$ cat config.mk
export PLATFORM = asap7
export DESIGN_NAME = port_response_router
export DESIGN_NICKNAME = d
export VERILOG_FILES = /design/src/rtl/port_response_router_pkg.sv /design/src/rtl/port_response_router_resp_fifo.sv /design/src/rtl/port_response_router.sv
export SDC_FILE = /design/constraint.sdc
export NUM_CORES = 1
export LEC_CHECK = 0
export BUFFER_PORTS_ARGS = -buffer_cell BUFx2_ASAP7_75t_R
export CORE_ASPECT_RATIO = 1.2
export CORE_MARGIN = 2
export CORE_UTILIZATION = 55
export CORNER = WC
export CTS_BUF_LIST = BUFx8_ASAP7_75t_R
export DETAILED_ROUTE_END_ITERATION = 10
export PLACE_DENSITY = 0.78
export SLEW_MARGIN = 20
export SYNTH_ARGS = -nofsm -noshare
export SYNTH_HDL_FRONTEND = slang
export SYNTH_HIERARCHICAL = 1
export SYNTH_MINIMUM_KEEP_SIZE = 0
export SYNTH_SLANG_ARGS = --single-unit
$ cat constraint.sdc
# times in ps, capacitances in fF
create_clock -name clk -period 600 [get_ports clk]
set_clock_uncertainty 5 [all_clocks]
set_input_delay 90 -clock clk [delete_from_list [all_inputs] [get_ports clk]]
set_output_delay 90 -clock clk [all_outputs]
set_load 3 [all_outputs]
$ cat src/rtl/port_response_router_pkg.sv
// Shared encodings for the memory return path: the original port ids the
// request-side prioritizer tags onto each request, and the drop counter width.
package port_response_router_pkg;

    localparam int NUM_PORTS      = 3;
    localparam int RSP_DROP_CNT_W = 8;

    localparam logic [1:0] ORIG_PORT_1_ID = 2'b01;
    localparam logic [1:0] ORIG_PORT_2_ID = 2'b10;
    localparam logic [1:0] ORIG_PORT_3_ID = 2'b11;

    // One-hot port select for a pid; all zeros means the pid is illegal.
    function automatic logic [NUM_PORTS-1:0] pid_decode(input logic [1:0] pid);
        logic [NUM_PORTS-1:0] sel;
        sel    = '0;
        sel[0] = (pid == ORIG_PORT_1_ID);
        sel[1] = (pid == ORIG_PORT_2_ID);
        sel[2] = (pid == ORIG_PORT_3_ID);
        return sel;
    endfunction

endpackage

$ cat src/rtl/port_response_router_resp_fifo.sv
// Per-port synchronous response FIFO. Push is refused while full and pop is
// ignored while empty, both judged on start-of-cycle occupancy. Data written
// this cycle is visible at the head only from the next cycle on.
module resp_fifo #(
    parameter int WIDTH = 8,
    parameter int DEPTH = 2
) (
    input  logic                       clk,
    input  logic                       rst_n,
    input  logic                       i_flush,
    input  logic                       i_push,
    input  logic [WIDTH-1:0]           i_push_data,
    input  logic                       i_pop,
    output logic [WIDTH-1:0]           o_rd_data,
    output logic                       o_full,
    output logic                       o_empty,
    output logic [$clog2(DEPTH):0]     o_level
);

    localparam int AW = $clog2(DEPTH);

    logic [WIDTH-1:0] r_mem [DEPTH];
    logic [AW-1:0]    r_wptr;
    logic [AW-1:0]    r_rptr;
    logic [AW:0]      r_count;
    logic             w_push;
    logic             w_pop;

    assign o_full    = (r_count == (AW+1)'(DEPTH));
    assign o_empty   = (r_count == '0);
    assign o_level   = r_count;
    assign o_rd_data = o_empty ? '0 : r_mem[r_rptr];
    assign w_push    = i_push & ~o_full;
    assign w_pop     = i_pop & ~o_empty;

    // Pointer/occupancy update; flush empties the FIFO and discards that cycle's push/pop.
    always_ff @(posedge clk or negedge rst_n) begin
        if (!rst_n) begin
            r_wptr  <= '0;
            r_rptr  <= '0;
            r_count <= '0;
            for (int i = 0; i < DEPTH; i++) r_mem[i] <= '0;
        end else if (i_flush) begin
            r_wptr  <= '0;
            r_rptr  <= '0;
            r_count <= '0;
        end else begin
            if (w_push) begin
                r_mem[r_wptr] <= i_push_data;
                r_wptr        <= r_wptr + 1'b1;
            end
            if (w_pop) r_rptr <= r_rptr + 1'b1;
            if (w_push && !w_pop) r_count <= r_count + 1'b1;
            else if (!w_push && w_pop) r_count <= r_count - 1'b1;
        end
    end

endmodule

$ cat src/rtl/port_response_router.sv
// Steers tagged memory read responses back to ports 1/2/3, buffering each in
// a per-port FIFO until the port accepts it. Handshake: a transfer happens on
// any rising edge where valid and ready are both high; ready never depends
// combinationally on the consumer's ready (only on registered occupancy).
module port_response_router
    import port_response_router_pkg::*;
#(
    parameter int WIDTH = 8,
    parameter int DEPTH = 2
) (
    input  logic                        clk,
    input  logic                        rst_n,
    input  logic                        flush,
    input  logic [WIDTH-1:0]            rsp_data,
    input  logic                        rsp_valid,
    input  logic [1:0]                  rsp_orig_pid,
    output logic                        rsp_ready,
    output logic [WIDTH-1:0]            port1_rdata,
    output logic                        port1_rvalid,
    input  logic                        port1_rready,
    output logic [$clog2(DEPTH):0]      port1_level,
    output logic [WIDTH-1:0]            port2_rdata,
    output logic                        port2_rvalid,
    input  logic                        port2_rready,
    output logic [$clog2(DEPTH):0]      port2_level,
    output logic [WIDTH-1:0]            port3_rdata,
    output logic                        port3_rvalid,
    input  logic                        port3_rready,
    output logic [$clog2(DEPTH):0]      port3_level,
    output logic                        err_bad_pid,
    output logic [RSP_DROP_CNT_W-1:0]   drop_count
);

    localparam int LW = $clog2(DEPTH) + 1;

    logic [NUM_PORTS-1:0] w_sel;
    logic                 w_legal;
    logic [NUM_PORTS-1:0] w_full;
    logic [NUM_PORTS-1:0] w_empty;
    logic [NUM_PORTS-1:0] w_push;
    logic [NUM_PORTS-1:0] w_pop;
    logic [WIDTH-1:0]     w_rdata [NUM_PORTS];
    logic [LW-1:0]        w_level [NUM_PORTS];
    logic                 r_err_bad_pid;
    logic [RSP_DROP_CNT_W-1:0] r_drop_count;

    assign w_sel     = pid_decode(rsp_orig_pid);
    assign w_legal   = |w_sel;
    // Illegal pids are always accepted so they can be dropped without stalling.
    assign rsp_ready = w_legal ? ~|(w_sel & w_full) : 1'b1;
    assign w_push    = w_sel & {NUM_PORTS{rsp_valid & rsp_ready}};
    assign w_pop     = {port3_rready, port2_rready, port1_rready};

    for (genvar g = 0; g < NUM_PORTS; g++) begin : g_fifo
        resp_fifo #(.WIDTH(WIDTH), .DEPTH(DEPTH)) u_fifo (
            .clk         (clk),
            .rst_n       (rst_n),
            .i_flush     (flush),
            .i_push      (w_push[g]),
            .i_push_data (rsp_data),
            .i_pop       (w_pop[g]),
            .o_rd_data   (w_rdata[g]),
            .o_full      (w_full[g]),
            .o_empty     (w_empty[g]),
            .o_level     (w_level[g])
        );
    end

    assign port1_rdata  = w_rdata[0];
    assign port2_rdata  = w_rdata[1];
    assign port3_rdata  = w_rdata[2];
    assign port1_rvalid = ~w_empty[0];
    assign port2_rvalid = ~w_empty[1];
    assign port3_rvalid = ~w_empty[2];
    assign port1_level  = w_level[0];
    assign port2_level  = w_level[1];
    assign port3_level  = w_level[2];
    assign err_bad_pid  = r_err_bad_pid;
    assign drop_count   = r_drop_count;

    // Sticky error and saturating drop counter for bad-pid responses; flush leaves them alone.
    always_ff @(posedge clk or negedge rst_n) begin
        if (!rst_n) begin
            r_err_bad_pid <= 1'b0;
            r_drop_count  <= '0;
        end else if (rsp_valid && !w_legal) begin
            r_err_bad_pid <= 1'b1;
            if (r_drop_count != '1) r_drop_count <= r_drop_count + 1'b1;
        end
    end

endmodule

After elaboration in Yosys (flattened, before gate mapping):

Cells that the tools add are included.

* bits in registers: 69
* bits in latches: 0
* memory bits (writable): 0
* ROM bits: 0
* memories: 0

* add/subtract/negate cells: 13
* multiply operators: 0
* div/mod/pow operators: 0
* order comparisons: 9
* equal/unequal tests: 7
* shift operators: 0
* muxes and demuxes: 43
* bitwise gates (word level): 22
* reductions and logical operators: 36

Operator list (count)
* 2-to-1 mux 8 bit: 15
* bitwise mux 16 bit: 3
* demux 8 bit (select 1 bit): 3
* 2-to-1 mux 2 bit: 9
* 2-to-1 mux 1 bit: 13
* greater-or-equal comparator 2 bit, second input constant: 6
* NOT 1 -> 2 bit: 6
* nonzero test 2 bit: 6
* == test 2 bit, second input constant: 5
* logical AND 1 bit: 10
* nonzero test 3 bit: 3
* adder 8 x 1 -> 8 bit, second input constant: 1
* zero test 1 bit: 8
* != test 8 bit, second input constant: 1
* AND reduction 2 bit: 4
* AND 1 bit: 7
* NOT 1 bit: 7
* adder 1 bit, second input constant: 6
* adder 2 x 1 -> 2 bit, second input constant: 3
* AND 3 bit: 2
* zero test 2 bit: 3
* less-than comparator 2 x 1 -> 1 bit, second input constant: 3
* OR reduction 3 bit: 2
* subtractor 2 x 1 -> 2 bit, second input constant: 3
* == test 2 x 1 -> 1 bit, second input constant: 1

Logic depth before layout (Yosys ltp):

Gate-level depths: netlist of run 1.

* word-level depth: 13
* gate-level depth with buffers: 9
* gate-level depth less buffers: 8

Hierarchy:

Netlist of run 1, hierarchy kept.

Modules (own cells, without submodules)
* resp_fifo: instances 3, cells an instance 127, area an instance 16.505 um2
* port_response_router: instances 1, cells an instance 63, area an instance 7.800 um2

Least setup slack after synthesis of run 1:

Ideal clock, no wire load.

* path kind: register to register
* start point: reg g_fifo[2].u_fifo.r_count[1]
* end point: reg g_fifo[2].u_fifo/r_mem[10] in the netlist's numbering
* setup time: 34.5 ps
* data arrival time: 447.0 ps
* data required time: 560.5 ps
* setup slack: 113.5 ps
* stages on the path, launching flop included: 9
* buffers on the path: 1
* period minus slack after synthesis: 486.5 ps
* cell sequence: DFFASRHQNx1 > INVx1 > AND2x2 > INVx1 > AND4x1 > OA211x2 > BUFx6f > NAND2x1 > AO21x2

* word-level cells in the longest chain between the ends: 9
* elaborated cells between the ends (all ways): 10
* classes of those cells: eq/ne: 1; mux: 1; bitwise: 5; reduce/logical: 3

Ends and longest elaborated chain
* start: declaration: RTL line port_response_router_resp_fifo.sv:25 `logic [AW:0] r_count;`
* start signal: assignment: RTL line port_response_router_resp_fifo.sv:53 `if (w_push && !w_pop) r_count <= r_count + 1'b1;`
* start signal: assignment: RTL line port_response_router_resp_fifo.sv:54 `else if (!w_push && w_pop) r_count <= r_count - 1'b1;`
* == test 2 bit: RTL line port_response_router_resp_fifo.sv:29 `assign o_full = (r_count == (AW+1)'(DEPTH));`
* net w_full[2]: RTL line port_response_router.sv:38 `logic [NUM_PORTS-1:0] w_full;`
* AND 3 bit: RTL line port_response_router.sv:50 `assign rsp_ready = w_legal ? ~|(w_sel & w_full) : 1'b1;`
* OR reduction 3 bit: RTL line port_response_router.sv:50
* zero test 1 bit: RTL line port_response_router.sv:50
* 2-to-1 mux 1 bit: RTL line port_response_router.sv:50
* AND 1 bit: RTL line port_response_router.sv:51 `assign w_push = w_sel & {NUM_PORTS{rsp_valid & rsp_ready}};`
* AND 3 bit: RTL line port_response_router.sv:51
* net w_push[2]: RTL line port_response_router.sv:40 `logic [NUM_PORTS-1:0] w_push;`
* AND 1 bit: RTL line port_response_router_resp_fifo.sv:33 `assign w_push = i_push & ~o_full;`
* AND reduction 2 bit (no line)
* end signal: indexed assignment: RTL line port_response_router_resp_fifo.sv:49 `r_mem[r_wptr] <= i_push_data;`
* end: declaration: RTL line port_response_router_resp_fifo.sv:22 `logic [WIDTH-1:0] r_mem [DEPTH];`

The timed path passes the listed nets, and every way through them passes these cells.
A chain may end at the register's enable or synchronous reset.

Worst setup path after layout of run 1:

* start point: reg g_fifo[0].u_fifo.r_count[1]
* end point: reg g_fifo[0].u_fifo/r_mem[9] in the netlist's numbering

* word-level cells in the longest chain between the ends: 9
* elaborated cells between the ends (all ways): 10
* classes of those cells: eq/ne: 1; mux: 1; bitwise: 5; reduce/logical: 3

Ends and longest elaborated chain (RTL line)
* start: declaration: port_response_router_resp_fifo.sv:25
* start signal: assignment: port_response_router_resp_fifo.sv:53
* start signal: assignment: port_response_router_resp_fifo.sv:54
* == test 2 bit: port_response_router_resp_fifo.sv:29
* net w_full[0]: port_response_router.sv:38
* AND 3 bit: port_response_router.sv:50
* OR reduction 3 bit: port_response_router.sv:50
* zero test 1 bit: port_response_router.sv:50
* 2-to-1 mux 1 bit: port_response_router.sv:50
* AND 1 bit: port_response_router.sv:51
* AND 3 bit: port_response_router.sv:51
* net w_push[0]: port_response_router.sv:40
* AND 1 bit: port_response_router_resp_fifo.sv:33
* AND reduction 2 bit (no line)
* end signal: indexed assignment: port_response_router_resp_fifo.sv:49
* end: declaration: port_response_router_resp_fifo.sv:22

The timed path passes the listed nets, and every way through them passes these cells.

==> metrics.csv, run 1 <==
metric,value,unit
Critical path buffers and inverters,2,
nature of the critical path startpoint,flop,
total design power,0.2829,mW
post-synthesis instance total,444,
PnR worst setup slack,78.57,ps
layout overhead on the synthesized area,14.30,%
hold buffers post-CTS,0,
result of the run,"complete, no violations",
"Max stage delay cell, worst path",DFFASRHQNx1,
largest family of logic cells by synthesized area,simple AND/OR/NAND/NOR gates,
Hold Slack,41.99,ps
M2 Routed Length,367,um
Post-route DRC,0,
leak pwr,683.2,nW
Core Footprint,99.73,sq um
row cnt,40,
post-CTS setup buffers,0,
Unique masters post-synth,27,
pin count of the biggest net entering global routing,48,
final clock period utilization by the worst path,0.8690,
"basic-gate share of the synthesized area counting and, or, nand and nor cells",0.2017,
pre-CTS setup slack,87.67,ps
maximum clock frequency,1918,MHz
Hold WC Path Type,in -> reg,
complex-gate fraction of the synthesized area,0.1890,
CTS tree,built,
post-detailed-route wirelength per cell,1.765,um
initial drt markers,182,
max-cap violations,0,
mapped cell area,57.31,sq um
R2R Setup Slk,79,ps
RSZ-0062 raised after global routing,no,
final layout net count,557,
cells along the critical path,"INVx1, AND2x2, INVx1, AND4x1, OA211x2, NAND2x1, AO21x2",
vias per cell,6.445,
Power Dens Cells,4318,nW/um^2
xor-xnor portion of the synthesized cell area,0.01399,
half-perimeter wire length of the detailed placement result,848.9,um
#FFs+latches synth,69,
number of buffer cells added on primary ports,59,
TritonCTS buffer count,9,
worst endpoint required time,639,ps
Final GP Congestion,0.5686,
number of global-route vias before repair,3781,
post-synthesis async set-or-reset flop share,1.000,
synthesized-area fraction occupied by adder cells,0,
Resized Gates After CTS,0,
share of final-layout standard cells stronger than drive strength 1,0.2844,
root buffer cell,BUFx8,
kind of critical path,reg -> reg,
average cell area after synthesis,0.1291,sq um
# setup viols final,0,
final wirelength,1103,um
I/O pin count,60,
largest delay contributor family on the critical path,simple AND/OR/NAND/NOR gates,
largest incremental delay on the critical path,117,ps
top metal layer carrying routed signals,M5,
worst path arrival time,561,ps
Final Max Tran Viols,0,
final-layout setup total negative slack,0,ps
number of warnings reported in the yosys synthesis log,35,
wire length on M3,558,um
number of inserted diodes,0,
wire length of the first global-routing pass,1793,um
wire length on M4,138,um
remaining global-route overflow,0,
total number of H-tree levels,3,
clock period minus worst slack,521.4,ps
most repeated library cell on the critical path,INVx1,
Starting Density,0.5747,
Worst setup EP type,flop,
insertion delay of the later-clocked pin in the worst-skew pair,75,ps
Synth Flop Type,DFFASRHQNx1,
Total GRT Usage,0.06722,
proportion of synthesized chip area in sequential cells,0.4564,
drt first pass iters,4,
vias,4028,
Peak supply drop,0.001658,V
transition time at the pin with the least slew margin,238.6,ps
floorplan die width,13.32,um
worst slew margin relative to its limit,0.2544,
overall die area,202.2,sq um
clock sink count,69,
remaining antenna violation count,0,
fin util,0.6569,
biggest fanout along the worst timing path,18,
number of hold violations in the final report,0,
Die Ht,15.18,um
clock-pin slew of the registers on the worst-case setup and hold paths,23,ps
clk buf depth,2,
final timing paths:
| check | endpoint | from | depth (start not counted) |
|---|---|---|---|
| worst max-delay path | g_fifo[0].u_fifo/r_mem[9] | g_fifo[0].u_fifo/o_level[1] | 7 |
| worst min-delay path | g_fifo[0].u_fifo/o_level[0] | flush | 2 |
| worst max register to register | g_fifo[0].u_fifo/r_mem[9] | g_fifo[0].u_fifo/o_level[1] | 7 |
| worst min register to register | err_bad_pid | err_bad_pid | 1 |
| max in group asynchronous | g_fifo[0].u_fifo/r_mem[6] | rst_n | 2 |
| min in group asynchronous | drop_count[7] | rst_n | 1 |
placed cells by master (no fill, tap or decap):
cell type	Yosys	routed
AOI21x1	3	3
AND5x1	1	1
OR2x2	2	2
BUFx6f	3	1
OR4x2	1	1
INVx2	0	1
AND3x1	51	51
TIEHIx1	4	69
AND2x2	8	8
BUFx2	36	58
INVx3	0	3
OR4x1	1	1
AO21x1	46	46
OA21x2	17	17
XNOR2x2	5	5
OR5x1	1	1
OA22x2	1	1
OR5x2	1	1
AO21x2	6	6
BUFx4f	0	1
INVx4	3	5
OR3x1	9	9
NOR2x1	9	9
BUFx8	0	10
INVx1	84	84
DFFASRHQNx1	69	69
OAI21x1	1	1
BUFx3	0	2
AND4x1	3	3
OA211x2	33	33
NAND2x1	43	43
registers in the layout, indices dropped and copies added, names as in the netlist:
signal,cells
g_fifo.u_fifo/r_mem,48
g_fifo.u_fifo/r_rptr,3
err_bad_pid,1
g_fifo.u_fifo/r_wptr,3
g_fifo.u_fifo/o_level,6
drop_count,8
cell usage after synthesis, types with 4 or more instances:
cell,number,area share
INVx1,84,0.064
DFFASRHQNx1,69,0.46
AND3x1,51,0.078
AO21x1,46,0.070
NAND2x1,43,0.066
BUFx2,36,0.046
OA211x2,33,0.067
OA21x2,17,0.030
NOR2x1,9,0.014
OR3x1,9,0.014
AND2x2,8,0.012
AO21x2,6,0.011
XNOR2x2,5,0.014
TIEHIx1,4,0.0031
worst reg2reg max path: stages, from the launching register on:
cell and delay [ps]:
DFFASRHQNx1 117, INVx1 42, AND2x2 42, INVx1 16, AND4x1 44, OA211x2 103
NAND2x1 72, AO21x2 51
per-layer routing:
metal | up-vias | global-route usage
M1 | 1545 | -
M2 | 2185 | 0.1410
M3 | 253 | 0.1380
M4 | 45 | 0.02469
M5 | 0 | 0.02440
M6 | 0 | 0
M7 | - | 0
per-stage QoR:
stage / area, sq um / cells
4_1_cts: 65.25 / 623
2_1_floorplan: 60.16 / 509
3_3_place_gp: 63.04 / 607
6_report: 65.51 / 625
5_1_grt: 65.51 / 625
3_5_place_dp: 63.04 / 607
power breakdown:
group	internal, mW	total (mW)	switching, mW
clock	0.0473	0.0870	0.0397
combinational	0.0347	0.0742	0.0390
sequential	0.107	0.122	0.0148
total	0.189	0.283	0.0935
cell type report:
| class | instances | area (sq um) |
|---|---|---|
| Fill cell | 572 | 34.22 |
| Multi-Input combinational cell | 242 | 23.20 |
| Clock inverter | 6 | 0.4520 |
| Clock buffer | 10 | 1.750 |
| Timing Repair Buffer | 62 | 4.666 |
| Sequential cell | 69 | 26.16 |
| Tie cell | 69 | 3.018 |
| Inverter | 87 | 3.937 |
| Tap cell | 80 | 2.333 |
cells by family after synthesis:
logic type	Yosys count
and+or+nand+nor	130
buffers and inverters	129
AOI/OAI and AO/OA	107
DFF	69
xor gates and xnor gates	5
other	4
No activity file was read; power rests on OpenSTA's default activity.
==> run 2: changes to the inputs <==
--- a/config.mk
+++ b/config.mk
@@ -8,11 +8,11 @@
 export BUFFER_PORTS_ARGS = -buffer_cell BUFx2_ASAP7_75t_R
 export CORE_ASPECT_RATIO = 1.2
 export CORE_MARGIN = 2
-export CORE_UTILIZATION = 55
+export CORE_UTILIZATION = 60
 export CORNER = WC
 export CTS_BUF_LIST = BUFx8_ASAP7_75t_R
 export DETAILED_ROUTE_END_ITERATION = 10
-export PLACE_DENSITY = 0.78
+export PLACE_DENSITY = 0.84
 export SLEW_MARGIN = 20
 export SYNTH_ARGS = -nofsm -noshare
 export SYNTH_HDL_FRONTEND = slang
==> run 2 against run 1 <==
Combinational power barely moved. Highest routed layer unchanged. Non-clock buffer count is 1 lower. Die area down 6.0%. First-iteration DRC count decreased by 30%. Critical path type unchanged. Sequential share of layout area up 0.28 points. Final cell count shrank 0.64%. Global-route usage up 0.42 points. Clock-buffer cell count unchanged. Clock power shrank 7.0%.
==> metrics.csv, run 2 (same netlist as run 1, synthesis figures left out) <==
metric,value,unit,change
result of the run,"complete, no violations",,
overall die area,190.0,sq um,-6.0%
total number of H-tree levels,3,,unchanged
transition time at the pin with the least slew margin,246.1,ps,+7.538 ps
clock network fraction of design power,0.292,,-0.016
Sw Ratio,0.3237,,-0.006828
remaining global-route overflow,0,,unchanged
Power Dens Cells,4260,nW/um^2,-1.3%
clock sink count,69,,unchanged
hold buffers post-CTS,0,,unchanged
Final GP Congestion,0.6018,,+5.8%
remaining antenna violation count,0,,unchanged
nature of the critical path startpoint,flop,,
worst endpoint required time,639,ps,about the same
Die Ht,14.71,um,-3.1%
sequential share of power,0.440,,+0.010
"number of standard cells in the layout, taps in and fillers out",621,,-0.64%
power spent charging and discharging nets,0.08971,mW,-4.0%
worst path arrival time,563,ps,+2 ps
maximum clock frequency,1909,MHz,-0.48%
# setup viols final,0,,unchanged
half-perimeter wire length of the detailed placement result,829.3,um,-2.3%
number of instances in the placed design,606,,-0.16%
number of inserted diodes,0,,unchanged
Post-route DRC,0,,unchanged
R2R Setup Slk,76,ps,-2 ps
layout overhead on the synthesized area,13.51,%,
terminating pin of the worst hold path,g_fifo[1].u_fifo/o_level[0],,
Resized Gates After CTS,0,,unchanged
pin count of the biggest net entering global routing,59,,+23%
Starting Density,0.6146,,+0.03989
Hold WC Path Type,in -> reg,,
initial drt markers,128,,-30%
Final Max Tran Viols,0,,unchanged
"flip-flop count of the largest register, all copies and words added",48,,unchanged
final layout net count,556,,-0.18%
origin of the worst min-delay path,flush,,
drt first pass iters,2,,-2
CTS tree,built,,
Core Footprint,93.25,sq um,-6.5%
biggest fanout along the worst timing path,18,,unchanged
row cnt,39,,-2.5%
TritonCTS buffer count,9,,unchanged
area after detailed placement,63.04,sq um,unchanged
internal power,0.1868,mW,-1.0%
FF-to-FF path depth,7,,unchanged
"commonest cells after routing, fill and taps aside","87 x INVx1, 69 x DFFASRHQNx1, 69 x TIEHIx1",,
wire length of the first global-routing pass,1770,um,-1.3%
post-CTS setup buffers,0,,unchanged
reg-to-reg critical path startpoint,g_fifo[2].u_fifo/o_level[1],,
end of the worst register-to-register path,g_fifo[2].u_fifo/r_mem[1],,
final clock period utilization by the worst path,0.8732,,+0.004160
root buffer cell,BUFx8,,
max-cap violations,0,,unchanged
final instance area,65.06,sq um,-0.69%
final-layout setup total negative slack,0,ps,unchanged
floorplan die width,12.92,um,-3.0%
Total GRT Usage,0.07147,,+0.004249
Worst setup EP type,flop,,
I/O pin count,60,,unchanged
number of buffer cells added on primary ports,59,,unchanged
post-detailed-route wirelength per cell,1.765,um,about the same
number of instances on the worst hold path,2,,unchanged
total design power,0.2772,mW,-2.0%
clock-pin slew of the registers on the worst-case setup and hold paths,22,ps,about the same
Peak supply drop,0.001431,V,-14%
worst slew margin relative to its limit,0.2309,,-0.02356
leak pwr,672.9,nW,-1.5%
final wirelength,1096,um,-0.63%
"leading cell type in the layout, fill and taps excluded",INVx1,,
number of hold violations in the final report,0,,unchanged
RSZ-0062 raised after global routing,no,,
insertion delay of the later-clocked pin in the worst-skew pair,74,ps,about the same
vias per cell,6.626,,+2.8%
vias,4115,,+2.2%
register bank with the most flops,g_fifo.u_fifo/r_mem,,
fin util,0.6976,,+0.04075
clk buf depth,2,,unchanged
kind of critical path,reg -> reg,,
clock period minus worst slack,523.9,ps,+2.496 ps
relative contribution of combinational cells to total power,0.268,,+0.006
number of global-route vias before repair,3706,,-2.0%
share of final-layout standard cells stronger than drive strength 1,0.2762,,-0.008161
## run 2: metrics by stage
step	setup WS, ps	hold WS, ps
after floorplan	113.5	56.75
after global placement	90.47	76.94
after detailed placement	82.75	77.63
after CTS	79.66	43.10
after global routing	57.52	41.76
final	76.08	43.51
## run 2: worst max path at each step
stage,startpoint,endpoint,slack (ps),cells after the start
2_1_floorplan,g_fifo[2].u_fifo/o_level[1],g_fifo[2].u_fifo/r_mem[10],114,8
3_3_place_gp,g_fifo[1].u_fifo/o_level[1],g_fifo[1].u_fifo/r_mem[8],90,7
3_5_place_dp,g_fifo[2].u_fifo/o_level[1],g_fifo[2].u_fifo/r_mem[1],83,7
4_1_cts,g_fifo[2].u_fifo/o_level[1],g_fifo[2].u_fifo/r_mem[1],80,7
5_1_grt,g_fifo[2].u_fifo/o_level[1],g_fifo[2].u_fifo/r_mem[1],58,7
6_report,g_fifo[2].u_fifo/o_level[1],g_fifo[2].u_fifo/r_mem[1],76,7
## run 2: power groups by stage
stage | clock network (mW) | registers [mW] | logic [mW]
finish | 0.0809 | 0.122 | 0.0743
global placement | 0 | 0.123 | 0.0728
floorplan | 0 | 0.120 | 0.0606
detailed placement | 0 | 0.124 | 0.0738
global route | 0.0851 | 0.123 | 0.0788
CTS | 0.0813 | 0.122 | 0.0743
## run 2: metal layers
layer	GRT usage	routed length [um]	vias up
M1	-	-	1542
M2	0.1547	378	2206
M4	0.03418	143	44
M7	0	0	-
M6	0	0	0
M5	0.01935	34	0
M3	0.1424	540	323
## run 2: critical path, cell delays in order, from the launching register on
cell         delay (ps)
DFFASRHQNx1         117
INVx1                41
AND2x2               45
INVx1                15
AND4x1               42
OA211x2             105
NAND2x1              74
AO21x1               47
## run 2: cell type report
class | count | area, sq um
well taps | 78 | 2.274
tie cells | 69 | 3.018
repair buffers | 61 | 4.476
inverters | 87 | 3.937
clock buffers | 10 | 1.750
clock inverters | 5 | 0.2479
multi-input cells | 242 | 23.20
flip-flops and latches | 69 | 26.16
fillers | 545 | 28.20
==> run 3: changes to the inputs <==
--- a/config.mk
+++ b/config.mk
@@ -6,13 +6,15 @@
 export NUM_CORES = 1
 export LEC_CHECK = 0
 export BUFFER_PORTS_ARGS = -buffer_cell BUFx2_ASAP7_75t_R
+export CELL_PAD_IN_SITES_DETAIL_PLACEMENT = 0
+export CELL_PAD_IN_SITES_GLOBAL_PLACEMENT = 1
 export CORE_ASPECT_RATIO = 1.2
 export CORE_MARGIN = 2
-export CORE_UTILIZATION = 60
+export CORE_UTILIZATION = 35
 export CORNER = WC
 export CTS_BUF_LIST = BUFx8_ASAP7_75t_R
 export DETAILED_ROUTE_END_ITERATION = 10
-export PLACE_DENSITY = 0.84
+export PLACE_DENSITY_LB_ADDON = 0.1
 export SLEW_MARGIN = 20
 export SYNTH_ARGS = -nofsm -noshare
 export SYNTH_HDL_FRONTEND = slang
==> run 3 against run 2 <==
Cell area rose by 3.0%. Setup slack got worse by 7.9 ps. Via count is 2.1% lower.
==> metrics.csv, run 3 (same netlist as run 1, synthesis figures left out) <==
metric,value,unit,change
clock period minus worst slack,531.8,ps,+7.858 ps
half-perimeter wire length of the detailed placement result,917.6,um,+11%
TritonCTS buffer count,9,,unchanged
largest incremental delay on the critical path,118,ps,about the same
leak pwr,702.4,nW,+4.4%
Die Ht,18.02,um,+23%
# setup viols final,0,,unchanged
Power Dens Cells,4384,nW/um^2,+2.9%
M2 Routed Length,479,um,+27%
floorplan die width,15.68,um,+21%
overall die area,282.5,sq um,+49%
cells along the critical path,"INVx1, AND2x2, INVx1, AND4x1, OA211x2, NAND2x1, AO21x2",,
final layout net count,562,,+1.1%
wire length of the first global-routing pass,1960,um,+11%
"leading cell type in the layout, fill and taps excluded",INVx1,,
wire length on M4,93,um,-35%
vias,4028,,-2.1%
final clock period utilization by the worst path,0.8863,,+0.01310
remaining global-route overflow,0,,unchanged
final instance area,66.98,sq um,+3.0%
reg-to-reg critical path startpoint,g_fifo[1].u_fifo/o_level[1],,
worst path arrival time,572,ps,+9 ps
top metal layer carrying routed signals,M5,,
wire length on M3,623,um,+15%
row cnt,51,,+31%
Hold WC Path Type,in -> async,,
Peak supply drop,0.001185,V,-17%
Core Footprint,159.9,sq um,+71%
end of the worst register-to-register path,g_fifo[1].u_fifo/r_mem[8],,
biggest fanout along the worst timing path,18,,unchanged
total number of H-tree levels,3,,unchanged
kind of critical path,reg -> reg,,
initial drt markers,88,,-31%
"commonest cells after routing, fill and taps aside","84 x INVx1, 69 x DFFASRHQNx1, 69 x TIEHIx1",,
"flip-flop count of the largest register, all copies and words added",48,,unchanged
final wirelength,1240,um,+13%
clock sink count,69,,unchanged
post-CTS setup buffers,0,,unchanged
storage element area,26.16,sq um,unchanged
area of combinational cells with multiple inputs,23.20,sq um,unchanged
share of final-layout standard cells stronger than drive strength 1,0.2909,,+0.01467
transition time at the pin with the least slew margin,197.8,ps,-48.28 ps
hold buffers post-CTS,0,,unchanged
RSZ-0062 raised after global routing,no,,
maximum clock frequency,1880,MHz,-1.5%
number of inserted diodes,0,,unchanged
pin count of the biggest net entering global routing,42,,-29%
number of global-route vias before repair,3765,,+1.6%
clk buf depth,2,,unchanged
area after detailed placement,63.79,sq um,+1.2%
Starting Density,0.3585,,-0.2561
max-cap violations,0,,unchanged
vias per cell,6.178,,-6.8%
Final GP Congestion,0.5449,,-9.5%
drt first pass iters,3,,+1
number of hold violations in the final report,0,,unchanged
FF-to-FF path depth,7,,unchanged
layout overhead on the synthesized area,16.87,%,
"Max stage delay cell, worst path",DFFASRHQNx1,,
post-detailed-route wirelength per cell,1.902,um,+7.8%
Filler Cell Count,871,,+60%
root buffer cell,BUFx8,,
clock-pin slew of the registers on the worst-case setup and hold paths,25,ps,+3 ps
register bank with the most flops,g_fifo.u_fifo/r_mem,,
worst slew margin relative to its limit,0.3818,,+0.1509
Worst setup EP type,flop,,
number of buffer cells added on primary ports,59,,unchanged
remaining antenna violation count,0,,unchanged
Total GRT Usage,0.05398,,-0.01749
CTS tree,built,,
result of the run,"complete, no violations",,
worst endpoint required time,640,ps,about the same
I/O pin count,60,,unchanged
most repeated library cell on the critical path,INVx1,,
Post-route DRC,0,,unchanged
R2R Setup Slk,68,ps,-8 ps
final-layout setup total negative slack,0,ps,unchanged
nature of the critical path startpoint,flop,,
Resized Gates After CTS,0,,unchanged
insertion delay of the later-clocked pin in the worst-skew pair,75,ps,about the same
Final Max Tran Viols,0,,unchanged
[run 3: cell types whose count changed in the layout (fill, tap and decap cells not counted), sizes merged]
cell	previous run	this run
INV	92	91
BUF	71	79
[run 3: layout make-up]
type,count,area share
Inverter,87,0.05877
Sequential cell,69,0.3905
Tie cell,69,0.04506
Tap cell,102,0.04441
Clock inverter,4,0.005442
Multi-Input combinational cell,242,0.3463
Timing Repair Buffer,67,0.07815
Clock buffer,12,0.03135
[run 3: layer usage]
metal | GRT usage | up-vias
M3 | 0.1107 | 176
M5 | 0.01692 | 0
M7 | 0 | -
M2 | 0.1131 | 2262
M6 | 0 | 0
M4 | 0.02218 | 35
M1 | - | 1555
[run 3: stage by stage]
stage / worst slack [ps] / hold WS (ps) / power, mW / util / std cells
floorplan: 113.5 / 56.75 / 0.1801 / - / 509
global placement: 66.57 / 76.69 / 0.1977 / 0.3990 / 630
detailed placement: 65.18 / 76.30 / 0.1980 / 0.3990 / 630
CTS: 63.51 / 42.67 / 0.2958 / 0.4144 / 646
global route: 42.84 / 41.91 / 0.3061 / 0.4190 / 652
finish: 68.22 / 38.74 / 0.2936 / 0.4190 / 652
[run 3: worst max path at each step]
stage                                            from                         end  slack (ps)
after global placement    g_fifo[1].u_fifo/o_level[1]   g_fifo[1].u_fifo/r_mem[9]          67
after global routing      g_fifo[1].u_fifo/o_level[1]   g_fifo[1].u_fifo/r_mem[8]          43
after CTS                 g_fifo[1].u_fifo/o_level[1]   g_fifo[1].u_fifo/r_mem[8]          64
after detailed placement  g_fifo[1].u_fifo/o_level[1]   g_fifo[1].u_fifo/r_mem[9]          65
final                     g_fifo[1].u_fifo/o_level[1]   g_fifo[1].u_fifo/r_mem[8]          68
after floorplan           g_fifo[2].u_fifo/o_level[1]  g_fifo[2].u_fifo/r_mem[10]         114
[run 3: report_power, final]
| part | switching [mW] | internal [mW] |
|---|---|---|
| Clock | 0.0413 | 0.0558 |
| Sequential | 0.0140 | 0.107 |
| Combinational | 0.0401 | 0.0351 |
[run 3: worst max-delay path: cells and delay by family, from the launching register on]
kind                   cells  cell delay (ps)
and+or+nand+nor            3              159
buffers and inverters      2               62
DFF                        1              118
AOI/OAI and AO/OA          2              155
